<file path="src/rtl/package_settings.sv">
// Shared widths and types for the cusp shaping-filter channel.
// Scheduler FSM states and signed filter sample type live here too.
package package_settings;

  localparam int SIZE_ADC_DATA    = 14;
  localparam int SIZE_FILTER_DATA = 23;

  typedef logic [SIZE_ADC_DATA-1:0] adc_t;

  typedef logic signed [SIZE_FILTER_DATA:0] filt_s_t;

  typedef enum logic [2:0] {
    IDLE,
    WAIT,
    TRACK,
    REPORT,
    CLEAR
  } sched_state_t;

  localparam filt_s_t FILT_MIN =
    {1'b1, {SIZE_FILTER_DATA{1'b0}}};

  function automatic filt_s_t smax(
    input filt_s_t a,
    input filt_s_t b
  );
    return (a > b) ? a : b;
  endfunction

endpackage

</file>
<file path="src/rtl/cusp_edge_detect.sv">
// Leading-edge detector: signed difference of consecutive raw ADC
// samples compared against an unsigned threshold.
module cusp_edge_detect
  import package_settings::*;
(
  input  logic                     clk,
  input  logic                     reset,
  input  logic [SIZE_ADC_DATA-1:0] adc_data,
  input  logic [SIZE_ADC_DATA-1:0] trig_th,
  output logic                     trig
);

  adc_t prev_q;
  adc_t prev_d;

  logic signed [SIZE_ADC_DATA:0] diff;

  always_comb begin
    prev_d = adc_data;
    diff   = $signed({1'b0, adc_data})
           - $signed({1'b0, prev_q});
    trig   = diff > $signed({1'b0, trig_th});
  end

  always_ff @(posedge clk or negedge reset) begin
    if (!reset) begin
      prev_q <= '0;
    end else begin
      prev_q <= prev_d;
    end
  end

endmodule

</file>
<file path="src/rtl/cusp_event_sched.sv">
// Event scheduler: trigger, latency wait, peak window, report, filter flush.
// Optional CUSP_PILEUP_FLAG_EN flags triggers seen during WAIT/TRACK.
module cusp_event_sched
  import package_settings::*;
#(
  parameter int TS_W     = 32,
  parameter int WAIT_LEN = 20,
  parameter int WIN_LEN  = 32,
  parameter int CLR_LEN  = 16,
  parameter int CNT_W    = 16
) (
  input  logic                       clk,
  input  logic                       reset,
  input  logic [SIZE_ADC_DATA-1:0]   adc_data,
  input  logic [SIZE_FILTER_DATA:0]  filt_data,
  input  logic [SIZE_ADC_DATA-1:0]   trig_th,
  output logic                       filt_rst_n,
  output logic                       ev_valid,
  input  logic                       ev_ready,
  output logic [SIZE_FILTER_DATA:0]  ev_amp,
  output logic [TS_W-1:0]            ev_time,
  output logic                       ev_pileup,
  output logic [CNT_W-1:0]           drop_cnt,
  output logic                       busy
);

  localparam int LEN_A   = (WAIT_LEN > WIN_LEN) ? WAIT_LEN : WIN_LEN;
  localparam int LEN_MAX = (LEN_A > CLR_LEN) ? LEN_A : CLR_LEN;
  localparam int CW      = $clog2(LEN_MAX + 1);

  localparam logic [CW-1:0] WAIT_LAST = CW'(WAIT_LEN - 1);
  localparam logic [CW-1:0] WIN_LAST  = CW'(WIN_LEN - 1);
  localparam logic [CW-1:0] CLR_LAST  = CW'(CLR_LEN - 1);

  logic trig;
  logic pile_set;

  sched_state_t state_q, state_d;
  logic [CW-1:0]   cnt_q, cnt_d;
  logic [TS_W-1:0] ts_q, ts_d;
  logic [TS_W-1:0] t_lat_q, t_lat_d;
  filt_s_t         peak_q, peak_d;
  logic            pile_q, pile_d;
  logic            filt_rst_n_q, filt_rst_n_d;
  logic            ev_valid_q, ev_valid_d;
  filt_s_t         ev_amp_q, ev_amp_d;
  logic [TS_W-1:0] ev_time_q, ev_time_d;
  logic            ev_pileup_q, ev_pileup_d;
  logic [CNT_W-1:0] drop_q, drop_d;

  cusp_edge_detect u_edge (
    .clk      (clk),
    .reset    (reset),
    .adc_data (adc_data),
    .trig_th  (trig_th),
    .trig     (trig)
  );

`ifdef CUSP_PILEUP_FLAG_EN
  assign pile_set = trig &&
    ((state_q == WAIT) || (state_q == TRACK));
`else
  assign pile_set = 1'b0;
`endif

  always_comb begin
    state_d     = state_q;
    cnt_d       = cnt_q;
    ts_d        = ts_q + TS_W'(1);
    t_lat_d     = t_lat_q;
    peak_d      = peak_q;
    pile_d      = pile_q | pile_set;
    ev_valid_d  = ev_valid_q;
    ev_amp_d    = ev_amp_q;
    ev_time_d   = ev_time_q;
    ev_pileup_d = ev_pileup_q;
    drop_d      = drop_q;

    if (ev_valid_q && ev_ready) begin
      ev_valid_d = 1'b0;
    end

    unique case (state_q)
      IDLE: begin
        if (trig) begin
          t_lat_d = ts_q;
          cnt_d   = '0;
          pile_d  = 1'b0;
          peak_d  = FILT_MIN;
          state_d = (WAIT_LEN == 0) ? TRACK : WAIT;
        end
      end
      WAIT: begin
        if (cnt_q == WAIT_LAST) begin
          cnt_d   = '0;
          state_d = TRACK;
        end else begin
          cnt_d = cnt_q + CW'(1);
        end
      end
      TRACK: begin
        peak_d = smax(peak_q, filt_s_t'(filt_data));
        if (cnt_q == WIN_LAST) begin
          cnt_d   = '0;
          state_d = REPORT;
        end else begin
          cnt_d = cnt_q + CW'(1);
        end
      end
      REPORT: begin
        // a slot freed by this cycle's accept can take the new event
        if (!ev_valid_q || ev_ready) begin
          ev_valid_d  = 1'b1;
          ev_amp_d    = peak_q;
          ev_time_d   = t_lat_q;
          ev_pileup_d = pile_q;
        end else if (drop_q != '1) begin
          drop_d = drop_q + CNT_W'(1);
        end
        cnt_d   = '0;
        state_d = CLEAR;
      end
      CLEAR: begin
        if (cnt_q == CLR_LAST) begin
          cnt_d   = '0;
          state_d = IDLE;
        end else begin
          cnt_d = cnt_q + CW'(1);
        end
      end
      default: begin
        cnt_d   = '0;
        state_d = IDLE;
      end
    endcase

    filt_rst_n_d = (state_d != CLEAR);
  end

  always_ff @(posedge clk or negedge reset) begin
    if (!reset) begin
      state_q      <= IDLE;
      cnt_q        <= '0;
      ts_q         <= '0;
      t_lat_q      <= '0;
      peak_q       <= FILT_MIN;
      pile_q       <= 1'b0;
      filt_rst_n_q <= 1'b1;
      ev_valid_q   <= 1'b0;
      ev_amp_q     <= '0;
      ev_time_q    <= '0;
      ev_pileup_q  <= 1'b0;
      drop_q       <= '0;
    end else begin
      state_q      <= state_d;
      cnt_q        <= cnt_d;
      ts_q         <= ts_d;
      t_lat_q      <= t_lat_d;
      peak_q       <= peak_d;
      pile_q       <= pile_d;
      filt_rst_n_q <= filt_rst_n_d;
      ev_valid_q   <= ev_valid_d;
      ev_amp_q     <= ev_amp_d;
      ev_time_q    <= ev_time_d;
      ev_pileup_q  <= ev_pileup_d;
      drop_q       <= drop_d;
    end
  end

  assign filt_rst_n = filt_rst_n_q;
  assign ev_valid   = ev_valid_q;
  assign ev_amp     = ev_amp_q;
  assign ev_time    = ev_time_q;
  assign ev_pileup  = ev_pileup_q;
  assign drop_cnt   = drop_q;
  assign busy       = (state_q != IDLE);

endmodule

</file>
<file path="config.mk">
export PLATFORM = asap7
export DESIGN_NAME = cusp_event_sched
export DESIGN_NICKNAME = d
export VERILOG_FILES = /design/src/rtl/package_settings.sv /design/src/rtl/cusp_edge_detect.sv /design/src/rtl/cusp_event_sched.sv
export SDC_FILE = /design/constraint.sdc
export NUM_CORES = 1
export LEC_CHECK = 0
export BUFFER_PORTS_ARGS = -buffer_cell BUFx2_ASAP7_75t_R
export CAP_MARGIN = 0
export CORE_MARGIN = 1
export CORE_UTILIZATION = 30
export CORNER = BC
export DETAILED_ROUTE_END_ITERATION = 8
export PLACE_DENSITY = 0.54
export SLEW_MARGIN = 20
export SYNTH_ARGS = -nofsm -noshare
export SYNTH_HDL_FRONTEND = slang
export SYNTH_SLANG_ARGS = --single-unit
</file>
<file path="constraint.sdc">
# times in ps, capacitances in fF
create_clock -name clk -period 895 [get_ports clk]
set_clock_uncertainty 15 [all_clocks]
set_input_delay 89.5 -clock clk [delete_from_list [all_inputs] [get_ports clk]]
set_output_delay 89.5 -clock clk [all_outputs]
set_load 0.5 [all_outputs]
</file>
## After elaboration in Yosys (flattened, before gate mapping)

Index checks and enable logic that the tools add are counted.
Widths: inputs -> output; s select.

| operators by class | value |
|---|---|
| magnitude comparators | 2 |
| eq/ne operators | 11 |
| mux-type cells | 18 |
| reductions and logical operators | 10 |
| bitwise gates (word level) | 1 |
| add/sub/neg operators | 4 |

Operators by type and width:

| cell | number |
|---|---|
| $mux 24 | 2 |
| $pmux 24 s2 | 1 |
| $add 32x1->32 const B | 1 |
| $gt 24x24->1 | 1 |
| $mux 6 | 4 |
| $pmux 6 s4 | 1 |
| $add 16x1->16 const B | 1 |
| $ne 16x16->1 const B | 1 |
| $gt 15x15->1 | 1 |
| $pmux 3 s5 | 1 |
| $sub 14x14->15 | 1 |
| $eq 6x5->1 const B | 2 |
| $mux 3 | 4 |
| $add 6x1->6 const B | 1 |
| $eq 3x2->1 const B | 2 |
| $eq 6x4->1 const B | 1 |
| $reduce_and 3->1 | 2 |
| $mux 1 | 5 |
| $ne 2x2->1 const B | 2 |
| $reduce_and 2->1 | 2 |
| $eq 3x1->1 const B | 1 |
| $eq 3x3->1 const B | 1 |
| $logic_not 3->1 | 1 |
| $ne 3x3->1 const B | 1 |
| 6 further kinds | 6 |

| storage, ports and cells | value |
|---|---|
| input port bits | 55 |
| output and inout port bits | 76 |
| register bits after elaboration | 187 |
| word-level logic and storage cells | 59 |

## Depth between registers and ports, before layout

Gate-level depths: netlist (run 1).

| logic depth | value |
|---|---|
| word-level depth | 5 |
| gate-level depth with buffers | 14 |
| gate-level depth less buffers | 12 |

## Hierarchy

Synthesis (run 1) repeated with hierarchy kept, for this count alone.

| unflattened totals | value |
|---|---|
| cell total of the unflattened synthesis | 928 |
| area total of the unflattened synthesis | 143.438 um^2 |

Modules (own cells, without submodules):

| module | cells an instance | times used | area each (um^2) | sequential area each (um^2) |
|---|---|---|---|---|
| cusp_event_sched | 758 | 1 | 119.585 | 64.823 |
| cusp_edge_detect | 170 | 1 | 23.853 | 5.307 |

## Least setup slack after synthesis (run 1)

Ideal clock, no wire load.

| timing path | value |
|---|---|
| path kind | input -> register |
| start point | input adc_data[4] |
| end point | register t_lat_q[10] |
| library setup time | 14.7 ps |
| path slack | 448.2 ps |
| arrival | 417.1 ps |
| buffers on the path | 3 |
| cell stages on the path | 13 |
| cells stage by stage | BUFx2 > XNOR2x2 > OR4x1 > OA211x2 > XOR2x2 > XOR2x2 > AND5x1 > AND4x1 > AO22x1 > OA211x2 > BUFx2 > BUFx2 > OA21x2 |

| on the way | value |
|---|---|
| word-level cells in the longest chain between the ends | 3 |

RTL lines:

| element | line | text |
|---|---|---|
| start, declared | cusp_event_sched.sv:14 | `input logic [SIZE_ADC_DATA-1:0] adc_data,` |
| $sub 14x14->15 | cusp_edge_detect.sv:21 | `- $signed({1'b0, prev_q});` |
| $gt 15x15->1 | cusp_edge_detect.sv:22 | `trig = diff > $signed({1'b0, trig_th});` |
| $reduce_and 2->1 (no line) | - |  |
| end signal, assigned | cusp_event_sched.sv:158 | `t_lat_q <= t_lat_d;` |
| end, declared | cusp_event_sched.sv:41 | `logic [TS_W-1:0] t_lat_q, t_lat_d;` |

No other way between the ends.
A chain may end at the register's enable or synchronous reset.

## Worst setup path after layout (run 1)

| timing path | value |
|---|---|
| start point | register u_edge.prev_q[5] |
| end point | register t_lat_q[4] |

| on the way | value |
|---|---|
| word-level cells in the longest chain between the ends | 3 |

RTL lines:

| element | line | text |
|---|---|---|
| start, declared | cusp_edge_detect.sv:13 | `adc_t prev_q;` |
| start signal, assigned | cusp_edge_detect.sv:29 | `prev_q <= prev_d;` |
| $sub 14x14->15 | cusp_edge_detect.sv:21 |  |
| $gt 15x15->1 | cusp_edge_detect.sv:22 |  |
| $reduce_and 2->1 (no line) | - |  |

No other way between the ends.

==> impl_metrics.csv, run 1 <==
group,metric,value,unit
status,status,"completed",
hold_path,hp-class,"in2reg",
setup_path,path_max_fanout,33,
synthesis,ys_seq_area_share,41.38,%
cells_and_area,multi_input_area,87.20,sq um
cells_and_area,seq_area,70.13,sq um
synthesis,synth_ff_type,"DFFASRHQNx1",
timing,fin_crit_sh,55.02,%
global_route,grt_remaining_overflow,0,
drt,drc,0,
setup_path,startpoint_type,"flop",
timing,hold_viol,0,
cts,clock_latency,65,ps
setup_path,worst_ep_required_time,926,ps
cells_and_area,layout_common_cells,"DFFASRHQNx1 (185), TIEHIx1 (185), INVx1 (162), BUFx2 (129), OR3x1 (118)",
drt,vias,11690,
hold_path,hp-start,"adc_data[0]",
floorplan,die_x,25.77,microns
cts,cts_sinks,185,
synthesis,syn_area,169.5,sq um
synthesis,synthDominantCellAreaShare,41.38,%
drt,vias_per_cell,7.095,
global_route,grt_pass1_vias,10850,
timing,hold_ws,13.44,ps
synthesis,synth_seq_cells,185,
setup_path,r2r_slack,403,ps
cts,clkTransAtPathRegs,13,ps
flow_run,maxCapViolations,0,
setup_path,arrival,524,ps
synthesis,async_flop_share,100.0,%
placement,gp_congestion,0.5421,
synthesis,syn_area_per_cell,0.1424,sq um
cts,post-cts-setup-buffer-count,0,
cells_and_area,area_growth,16.20,%
timing,clock.fmax,2031,MHz
hold_path,min_delay_path_depth,1,
cells_and_area,nFillCells,2642,
timing,rsz0062_at_grt,"no",
floorplan,die-area,664.0,sq um
hold_path,min_to,"u_edge.prev_q[0]",
cts,cts_tree,"built",
setup_path,worst_setup_path_end_kind,"flop",
setup_path,r2r-start,"u_edge.prev_q[5]",
timing,worst_pin_slew,253.4,ps
global_route,grt_pass1_wl,5569,microns
timing,fin_setup_tns,0,ps
timing,finalCriticalPeriod,492.4,ps
timing,relSlewSlack,20.80,%
synthesis,yosys_warnings,1,
drt,drtPass1Iterations,3,
cts,root_buffer,"BUFx8",
timing,finalMaxSlewViolations,0,
synthesis,syn_inst,1190,
floorplan,initial_utilization,30.43,%
floorplan,ios,131,
power,cellLeakagePower,0.1018,uW
cts,h-tree-depth,4,
setup_path,r2r_cells,10,
power,ir_drop,2.030,mV
setup_path,rr_endpoint,"t_lat_q[4]",
cts,holdBufCountCts,0,
cts,clockBufferDepth,2,
cts,post_cts_resized,0,
drt,initialDrtViolationCount,275,
floorplan,rows,87,
drt,postRouteAntennaNets,0,
cells_and_area,fin_nets,1516,
drt,wl_per_cell,2.148,microns
timing,finalSetupViolations,0,
drt,totalWireLength,3537,microns
placement,dpl.hpwl,2440,microns
power,powerDensity,7662,mW/mm^2
floorplan,die_y,25.77,microns
synthesis,synthTopCellsByArea,"DFFASRHQNx1 (41%), OR3x1 (6.1%), OA21x2 (5.7%)",
synthesis,yosysTopAreaCell,"DFFASRHQNx1",
cells_and_area,layout-drive-gt1-share,36.59,%
synthesis,yosysUniqueCellTypes,42,
cells_and_area,antenna_cells,0,
setup_path,critical_path_class,"reg2reg",
placement,portBuffers,129,
cts,numCtsBuffers,17,
floorplan,core,556.9,sq um
global_route,grt_max_degree,98,
global_route,grt_use_total,6.506,%
layout make-up:
class / instances / share of cell area [%]
flip-flops and latches: 185 / 35.61
inverters: 162 / 3.598
clock inverters: 14 / 1.940
multi-input cells: 772 / 44.28
repair buffers: 136 / 5.131
tie cells: 186 / 4.131
well taps: 174 / 2.576
clock buffers: 18 / 2.732
worst max-delay path by stage:
stage	start	endpoint	slack, ps	cells after the start
finish	u_edge.prev_q[5]	t_lat_q[4]	403	10
CTS	u_edge.prev_q[5]	t_lat_q[14]	406	10
global placement	adc_data[0]	t_lat_q[15]	355	13
detailed placement	adc_data[0]	t_lat_q[14]	356	13
floorplan	adc_data[4]	t_lat_q[10]	448	13
global route	u_edge.prev_q[2]	t_lat_q[25]	388	10
worst max-delay path, cell delays in order, from the launching register on:
cell         delay (ps)
DFFASRHQNx1          58
XNOR2x2              33
OR4x1                30
OA211x2              37
XOR2x2               29
XOR2x2               25
AND5x1               26
AND4x1               36
AO22x1               74
OA211x2              68
OA21x2               29
stage by stage:
stage	power, uW	instances	util (%)	area (sq um)	setup slack, ps
6_report	1509	1647	35.37	196.9	402.6
5_1_grt	1566	1647	35.37	196.9	387.6
4_1_cts	1518	1647	35.37	196.9	405.8
3_5_place_dp	1160	1615	33.71	187.7	356.3
3_3_place_gp	1153	1615	33.71	187.7	355.1
2_1_floorplan	1033	1374	-	177.5	448.2
power breakdown:
group / switching (uW) / internal [uW] / leakage (uW)
registers: 73.2 / 427 / 0.0211
logic: 289 / 365 / 0.0736
clock network: 164 / 191 / 0.00709
total: 526 / 983 / 0.102
synthesized netlist by cell type (6+ instances only):
cell type / number
AND2x2: 41
AND3x1: 42
AND4x1: 8
AND5x1: 8
AO211x2: 35
AO21x1: 25
AO221x1: 12
AO32x1: 6
AOI21x1: 11
BUFx2: 69
DFFASRHQNx1: 185
INVx1: 162
MAJx2: 11
NAND2x1: 99
NOR2x1: 14
OA211x2: 59
OA21x2: 94
OAI21x1: 19
OR2x2: 29
OR3x1: 118
OR3x4: 7
OR4x1: 10
OR5x1: 10
XNOR2x2: 58
XOR2x2: 19
per-layer routing:
metal  routed length, microns  track usage (%)
M2                       1480            14.98
M3                       1703            12.76
M4                        276            2.616
M5                         76            1.509
M6                          0                0
M7                          0                0
registers in the layout, summed over array words and instances (netlist names):
name           cells
t_lat_q           32
filt_rst_n         1
ev_amp            24
ts_q              32
drop_cnt          16
u_edge.prev_q     14
ev_valid           1
peak_q            24
cnt_q              6
state_q            3
ev_time           32
kinds of logic (layout without fill, tap and decap cells):
group | after synthesis | in the layout | share of synthesized area, %
other | 2 | 186 | 0.05162
buffers and inverters | 231 | 330 | 7.149
AO/OA/AOI/OAI | 284 | 284 | 21.50
adder cells (fa/ha/maj) | 12 | 12 | 0.9721
AND/OR/NAND/NOR | 396 | 396 | 21.35
XOR/XNOR | 80 | 80 | 7.596
flip-flops | 185 | 185 | 41.38
(Power assumes the default switching activity.)
==> run 2: changes to the inputs <==
--- a/config.mk
+++ b/config.mk
@@ -5,6 +5,7 @@
 export SDC_FILE = /design/constraint.sdc
 export NUM_CORES = 1
 export LEC_CHECK = 0
+export ABC_AREA = 1
 export BUFFER_PORTS_ARGS = -buffer_cell BUFx2_ASAP7_75t_R
 export CAP_MARGIN = 0
 export CORE_MARGIN = 1
==> constraint.sdc (replaced) <==
# times in ps, capacitances in fF
create_clock -name clk -period 455 [get_ports clk]
set_clock_uncertainty 15 [all_clocks]
set_input_delay 45.5 -clock clk [delete_from_list [all_inputs] [get_ports clk]]
set_output_delay 45.5 -clock clk [all_outputs]
set_load 0.5 [all_outputs]
==> run 2 against run 1 <==
Setup slack worse by 360 ps. Sequential power up 43%. Non-clock buffer count is 72 higher. Cell count increased by 8.0%. Die area decreased by 1.4%. Combinational power grew 14%. Critical endpoint is now t_lat_q[9]. Critical path depth is 9 higher.
==> impl_metrics.csv, run 2 <==
group,metric,value,unit
synthesis,synthDominantCellAreaShare,42.03,%
cells_and_area,nFillCells,2703,
setup_path,timing.critical_path.mode_cell,"OAI21x1",
floorplan,ios,131,
synthesis,yosysMostFrequentCell,"INVx1",
floorplan,initial_utilization,30.17,%
drt,initialDrtViolationCount,145,
hold_path,hp-start,"adc_data[11]",
drt,totalWireLength,3051,microns
synthesis,async_flop_share,100.0,%
timing,hold_viol,0,
timing,finalMaxSlewViolations,0,
cts,cts_sinks,185,
cells_and_area,layout_common_cells,"INVx1 (238), BUFx2 (195), DFFASRHQNx1 (185), TIEHIx1 (185), NOR2x1 (143)",
cells_and_area,final_common_cell,"INVx1",
power,powerDensity,10650,mW/mm^2
cts,clockBufferDepth,2,
global_route,grt_pass1_wl,5008,microns
placement,gp_congestion,0.5354,
setup_path,rr_endpoint,"t_lat_q[9]",
cells_and_area,fin_nets,1648,
timing,finalSetupViolations,0,
timing,relSlewSlack,35.74,%
synthesis,ys_seq_area_share,42.03,%
setup_path,r2r_slack,39,ps
synthesis,syn_area_per_cell,0.1377,sq um
timing,worst_slack,39.44,ps
setup_path,crit_family,"simple AND/OR/NAND/NOR gates",
floorplan,die_x,25.58,microns
setup_path,worst-path-buf-inv,5,
floorplan,die-area,654.5,sq um
global_route,grt_remaining_overflow,0,
timing,fin_crit_sh,91.33,%
placement,dpl.hpwl,2287,microns
synthesis,yosys_warnings,1,
placement,place_ws,39.51,ps
setup_path,startpoint_type,"flop",
synthesis,syn_area,166.9,sq um
synthesis,synth_ff_type,"DFFASRHQNx1",
drt,vias,10560,
cells_and_area,layout-drive-gt1-share,28.22,%
cells_and_area,fin_area,201.4,sq um
status,status,"completed",
global_route,grt_use_total,6.038,%
synthesis,yosysTopAreaCell,"DFFASRHQNx1",
global_route,grt_max_degree,87,
cts,post-cts-setup-buffer-count,0,
cts,holdBufCountCts,67,
setup_path,critical_path_class,"reg2reg",
synthesis,yosysUniqueCellTypes,43,
setup_path,path_cells,"NOR2x1 > INVx1 > FAx1 > INVx1 > NAND3x1 > NAND2x1 > NAND3x1 > AOI21x1 > OAI21x1 > INVx1 > OAI21x1 > INVx1 > OAI21x1 > OAI21x1 > AOI21x1 > NAND2x2 > BUFx6f > NAND2x2 > OAI21x1",
drt,drc,0,
hold_path,hp-class,"in2reg",
cts,cts_tree,"built",
setup_path,r2r_cells,19,
cts,numCtsBuffers,17,
setup_path,crit_path_max_incr_delay,51,ps
synthesis,synth_common_cells,"INVx1 (238), DFFASRHQNx1 (185), NOR2x1 (143)",
setup_path,critPathSlowestCell,"DFFASRHQNx1",
cts,clock_latency,65,ps
setup_path,r2r-start,"u_edge.prev_q[0]",
timing,rsz0062_at_grt,"no",
synthesis,synth_seq_cells,185,
cts,clkTransAtPathRegs,13,ps
timing,finalCriticalPeriod,415.6,ps
cts,post_cts_resized,0,
cts,root_buffer,"BUFx8",
drt,wl_per_cell,1.715,microns
placement,placed_cell_area,187.6,sq um
global_route,grt_pass1_vias,10320,
timing,clock.fmax,2406,MHz
timing,worst_pin_slew,205.6,ps
flow_run,maxCapViolations,0,
floorplan,die_y,25.58,microns
cts,h-tree-depth,4,
setup_path,worst_ep_required_time,493,ps
setup_path,worst_setup_path_end_kind,"flop",
floorplan,core,553.0,sq um
drt,vias_per_cell,5.936,
synthesis,synthTopCellsByArea,"DFFASRHQNx1 (42%), NOR2x1 (7.5%), NAND2x2 (7.1%)",
setup_path,critPathLaunch,"u_edge.prev_q[0]",
cells_and_area,area_growth,20.72,%
placement,portBuffers,129,
drt,postRouteAntennaNets,0,
setup_path,arrival,454,ps
power,ir_drop,3.089,mV
drt,drtPass1Iterations,4,
synthesis,syn_inst,1212,
hold_path,min_to,"u_edge.prev_q[11]",
cells_and_area,antenna_cells,0,
floorplan,rows,87,
hold_path,min_delay_path_depth,4,
power,cellLeakagePower,0.1073,uW
setup_path,path_max_fanout,34,
timing,fin_setup_tns,0,ps
[run 2: changes by cell type after synthesis, sizes merged, moves of 55 or more]
cell   delta
OR3     -125
NOR2    +134
AO21     +55
OA211    -58
INV      +81
NAND2    +85
OAI21    +57
OA21     -87
[run 2: cells by family (layout without fill, tap and decap cells)]
group / after synthesis / count (layout) / synth area share (%)
other: 2 / 186 / 0.05243
AOI/OAI and AO/OA: 223 / 223 / 14.42
xor gates and xnor gates: 69 / 69 / 6.685
DFF: 185 / 185 / 42.03
adders and majority gates: 4 / 4 / 0.3583
and+or+nand+nor: 455 / 455 / 27.83
buffers and inverters: 274 / 483 / 8.625
[run 2: power by group]
group | internal, uW | switching (uW) | leakage (uW)
Clock | 377 | 309 | 0.00698
Combinational | 336 | 408 | 0.0796
Sequential | 630 | 85.7 | 0.0207
[run 2: tightest hold or removal path: stages]
cell and delay (ps):
BUFx2 10, BUFx2 12, BUFx2 14, BUFx2 13
[run 2: worst max path at each step]
stage | slack, ps | end | depth (start not counted)
after CTS | 48 | t_lat_q[2] | 20
final | 39 | t_lat_q[9] | 19
after detailed placement | 40 | t_lat_q[2] | 21
after floorplan | 78 | peak_q[21] | 20
after global placement | 41 | t_lat_q[2] | 21
after global routing | 19 | t_lat_q[2] | 19
[run 2: metrics by stage]
stage	hold WS (ps)	power [uW]	utilization (%)	cells
global placement	22.79	1468	33.91	1680
detailed placement	22.72	1469	33.91	1680
CTS	1.415	2176	36.42	1779
global route	1.552	2242	36.42	1779
floorplan	4.708	1298	-	1396
finish	5.655	2145	36.42	1779
[run 2: layout make-up]
| cell class | instances | area, sq um | share of cell area (%) |
|---|---|---|---|
| clock buffers | 18 | 5.482 | 2.722 |
| clock inverters | 14 | 3.499 | 1.737 |
| inverters | 243 | 10.73 | 5.328 |
| multi-input cells | 751 | 82.25 | 40.83 |
| flip-flops and latches | 185 | 70.13 | 34.82 |
| well taps | 174 | 5.074 | 2.519 |
| tie cells | 186 | 8.136 | 4.039 |
| repair buffers | 208 | 16.13 | 8.006 |
[run 2: per-layer routing]
metal / wire, microns / track usage [%]
M7: 0 / 0
M6: 0 / 0
M5: 92 / 1.663
M4: 212 / 2.598
M3: 1484 / 11.89
M2: 1262 / 13.46
==> run 3: changes to the inputs <==
--- a/config.mk
+++ b/config.mk
@@ -11,6 +11,7 @@
 export CORE_MARGIN = 1
 export CORE_UTILIZATION = 30
 export CORNER = BC
+export CTS_BUF_LIST = BUFx4_ASAP7_75t_R BUFx8_ASAP7_75t_R
 export DETAILED_ROUTE_END_ITERATION = 8
 export PLACE_DENSITY = 0.54
 export SLEW_MARGIN = 20
==> run 3 against run 2 <==
Clock power shrank 29%. Global-route usage is essentially flat. Routed wire length shrank 0.49%. Count of clock-buffer cells in the layout is the same. Core utilization shrank 0.80 points. Critical path type unchanged. Largest power group unchanged.
==> impl_metrics.csv, run 3 (synthesis results as in run 2) <==
group,metric,value,unit
cells_and_area,antenna_cells,0,
power,powerDensity,9835,mW/mm^2
cells_and_area,layout_common_cells,"INVx1 (238), DFFASRHQNx1 (185), TIEHIx1 (185), BUFx2 (166), NOR2x1 (143)",
power,power.total,1937,uW
setup_path,crit_path_max_incr_delay,52,ps
drt,initialDrtViolationCount,139,
timing,relSlewSlack,37.20,%
setup_path,critical_path_class,"reg2reg",
drt,drtPass1Iterations,4,
timing,fin_crit_sh,91.50,%
global_route,grt_use_total,6.010,%
power,cellLeakagePower,0.1033,uW
timing,finalMaxSlewViolations,0,
placement,numPlacedInstances,1680,
setup_path,path_cells,"NOR2x1 > INVx1 > FAx1 > INVx1 > NAND3x1 > NAND2x1 > NAND3x1 > AOI21x1 > OAI21x1 > INVx1 > OAI21x1 > INVx1 > OAI21x1 > OAI21x1 > AOI21x1 > NAND2x2 > BUFx6f > NAND2x2 > OAI21x1",
cts,root_buffer,"BUFx8",
floorplan,ios,131,
timing,hold_viol,0,
cells_and_area,final_common_cell,"INVx1",
drt,postRouteAntennaNets,0,
placement,dpl.hpwl,2287,microns
cells_and_area,nFillCells,2714,
timing,clock.fmax,2402,MHz
global_route,grt_remaining_overflow,0,
cells_and_area,final_util,35.62,%
global_route,grt_max_degree,87,
cts,holdBufCountCts,36,
timing,hold_ws,3.412,ps
global_route,grt_pass1_vias,10140,
timing,finalCriticalPeriod,416.3,ps
cells_and_area,area_growth,18.05,%
cells_and_area,layout-drive-gt1-share,26.90,%
hold_path,hp-class,"in2async",
floorplan,die-area,654.5,sq um
drt,vias_per_cell,5.921,
placement,portBuffers,129,
drt,vias,10360,
cells_and_area,instances_no_fill,1750,
placement,gp_congestion,0.5354,
cts,post_cts_resized,0,
setup_path,worst_ep_required_time,485,ps
timing,rsz0062_at_grt,"no",
drt,drc,0,
setup_path,path_max_fanout,34,
cts,numCtsBuffers,17,
status,status,"completed",
cts,cts_tree,"built",
power,ir_drop,2.585,mV
flow_run,maxCapViolations,0,
floorplan,die_y,25.58,microns
global_route,grt_pass1_wl,4966,microns
cts,clkTransAtPathRegs,16,ps
setup_path,critPathSlowestCell,"DFFASRHQNx1",
floorplan,initial_utilization,30.17,%
cts,clockBufferDepth,2,
setup_path,startpoint_type,"flop",
setup_path,timing.critical_path.mode_cell,"OAI21x1",
cts,clock_latency,54,ps
drt,wl_per_cell,1.735,microns
drt,totalWireLength,3036,microns
floorplan,rows,87,
floorplan,core,553.0,sq um
timing,finalSetupViolations,0,
setup_path,arrival,447,ps
cts,post-cts-setup-buffer-count,0,
timing,worst_pin_slew,201.0,ps
cts,cts_sinks,185,
setup_path,worst_setup_path_end_kind,"flop",
timing,fin_setup_tns,0,ps
cells_and_area,fin_nets,1619,
cts,h-tree-depth,4,
floorplan,die_x,25.58,microns
[run 3: layout make-up]
cell class / count / area, sq um / share of cell area [%]
clock buffers: 18 / 3.149 / 1.599
clock inverters: 14 / 3.499 / 1.776
flip-flops and latches: 185 / 70.13 / 35.60
multi-input cells: 751 / 82.25 / 41.75
repair buffers: 179 / 14.01 / 7.113
well taps: 174 / 5.074 / 2.576
tie cells: 186 / 8.136 / 4.130
inverters: 243 / 10.73 / 5.448
[run 3: power breakdown]
group | switching, uW | internal (uW) | leakage (uW)
Sequential | 85.5 | 628 | 0.0207
Clock | 275 | 210 | 0.00419
Combinational | 407 | 332 | 0.0784
Total | 767 | 1170 | 0.103
[run 3: critical path, delay by kind of cell, from the launching register on]
family	cells	cell delay, ps
compound gates	7	88
fa+ha+maj	1	37
buf+inv	5	77
flops	1	52
simple gates	6	106
[run 3: per-stage QoR]
| step | area [sq um] | setup slack, ps |
|---|---|---|
| final | 197.0 | 38.69 |
| after floorplan | 174.9 | 77.53 |
| after CTS | 196.8 | 47.45 |
| after global placement | 187.6 | 40.98 |
| after detailed placement | 187.6 | 39.51 |
| after global routing | 197.0 | 19.82 |
[run 3: final timing paths]
kind                             startpoint     endpoint  slack, ps  depth (start not counted)
hold / removal                        reset   ev_time[9]          3                          1
min in group clk              filt_data[16]   peak_q[16]          5                          4
hold reg to reg                     ts_q[9]   t_lat_q[9]         20                          1
setup reg to reg           u_edge.prev_q[0]  t_lat_q[10]         39                         19
setup / recovery           u_edge.prev_q[0]  t_lat_q[10]         39                         19
max in group asynchronous             reset  ev_time[13]        317                          2
[run 3: layer usage]
layer	global-route usage (%)	vias up	wire length (microns)	share of wire, %
M1	-	4222	-	-
M2	13.35	5731	1263	42
M3	11.72	319	1464	48
M4	2.604	89	208	6.9
M5	1.843	0	99	3.3
M6	0	0	0	0
M7	0	-	0	0
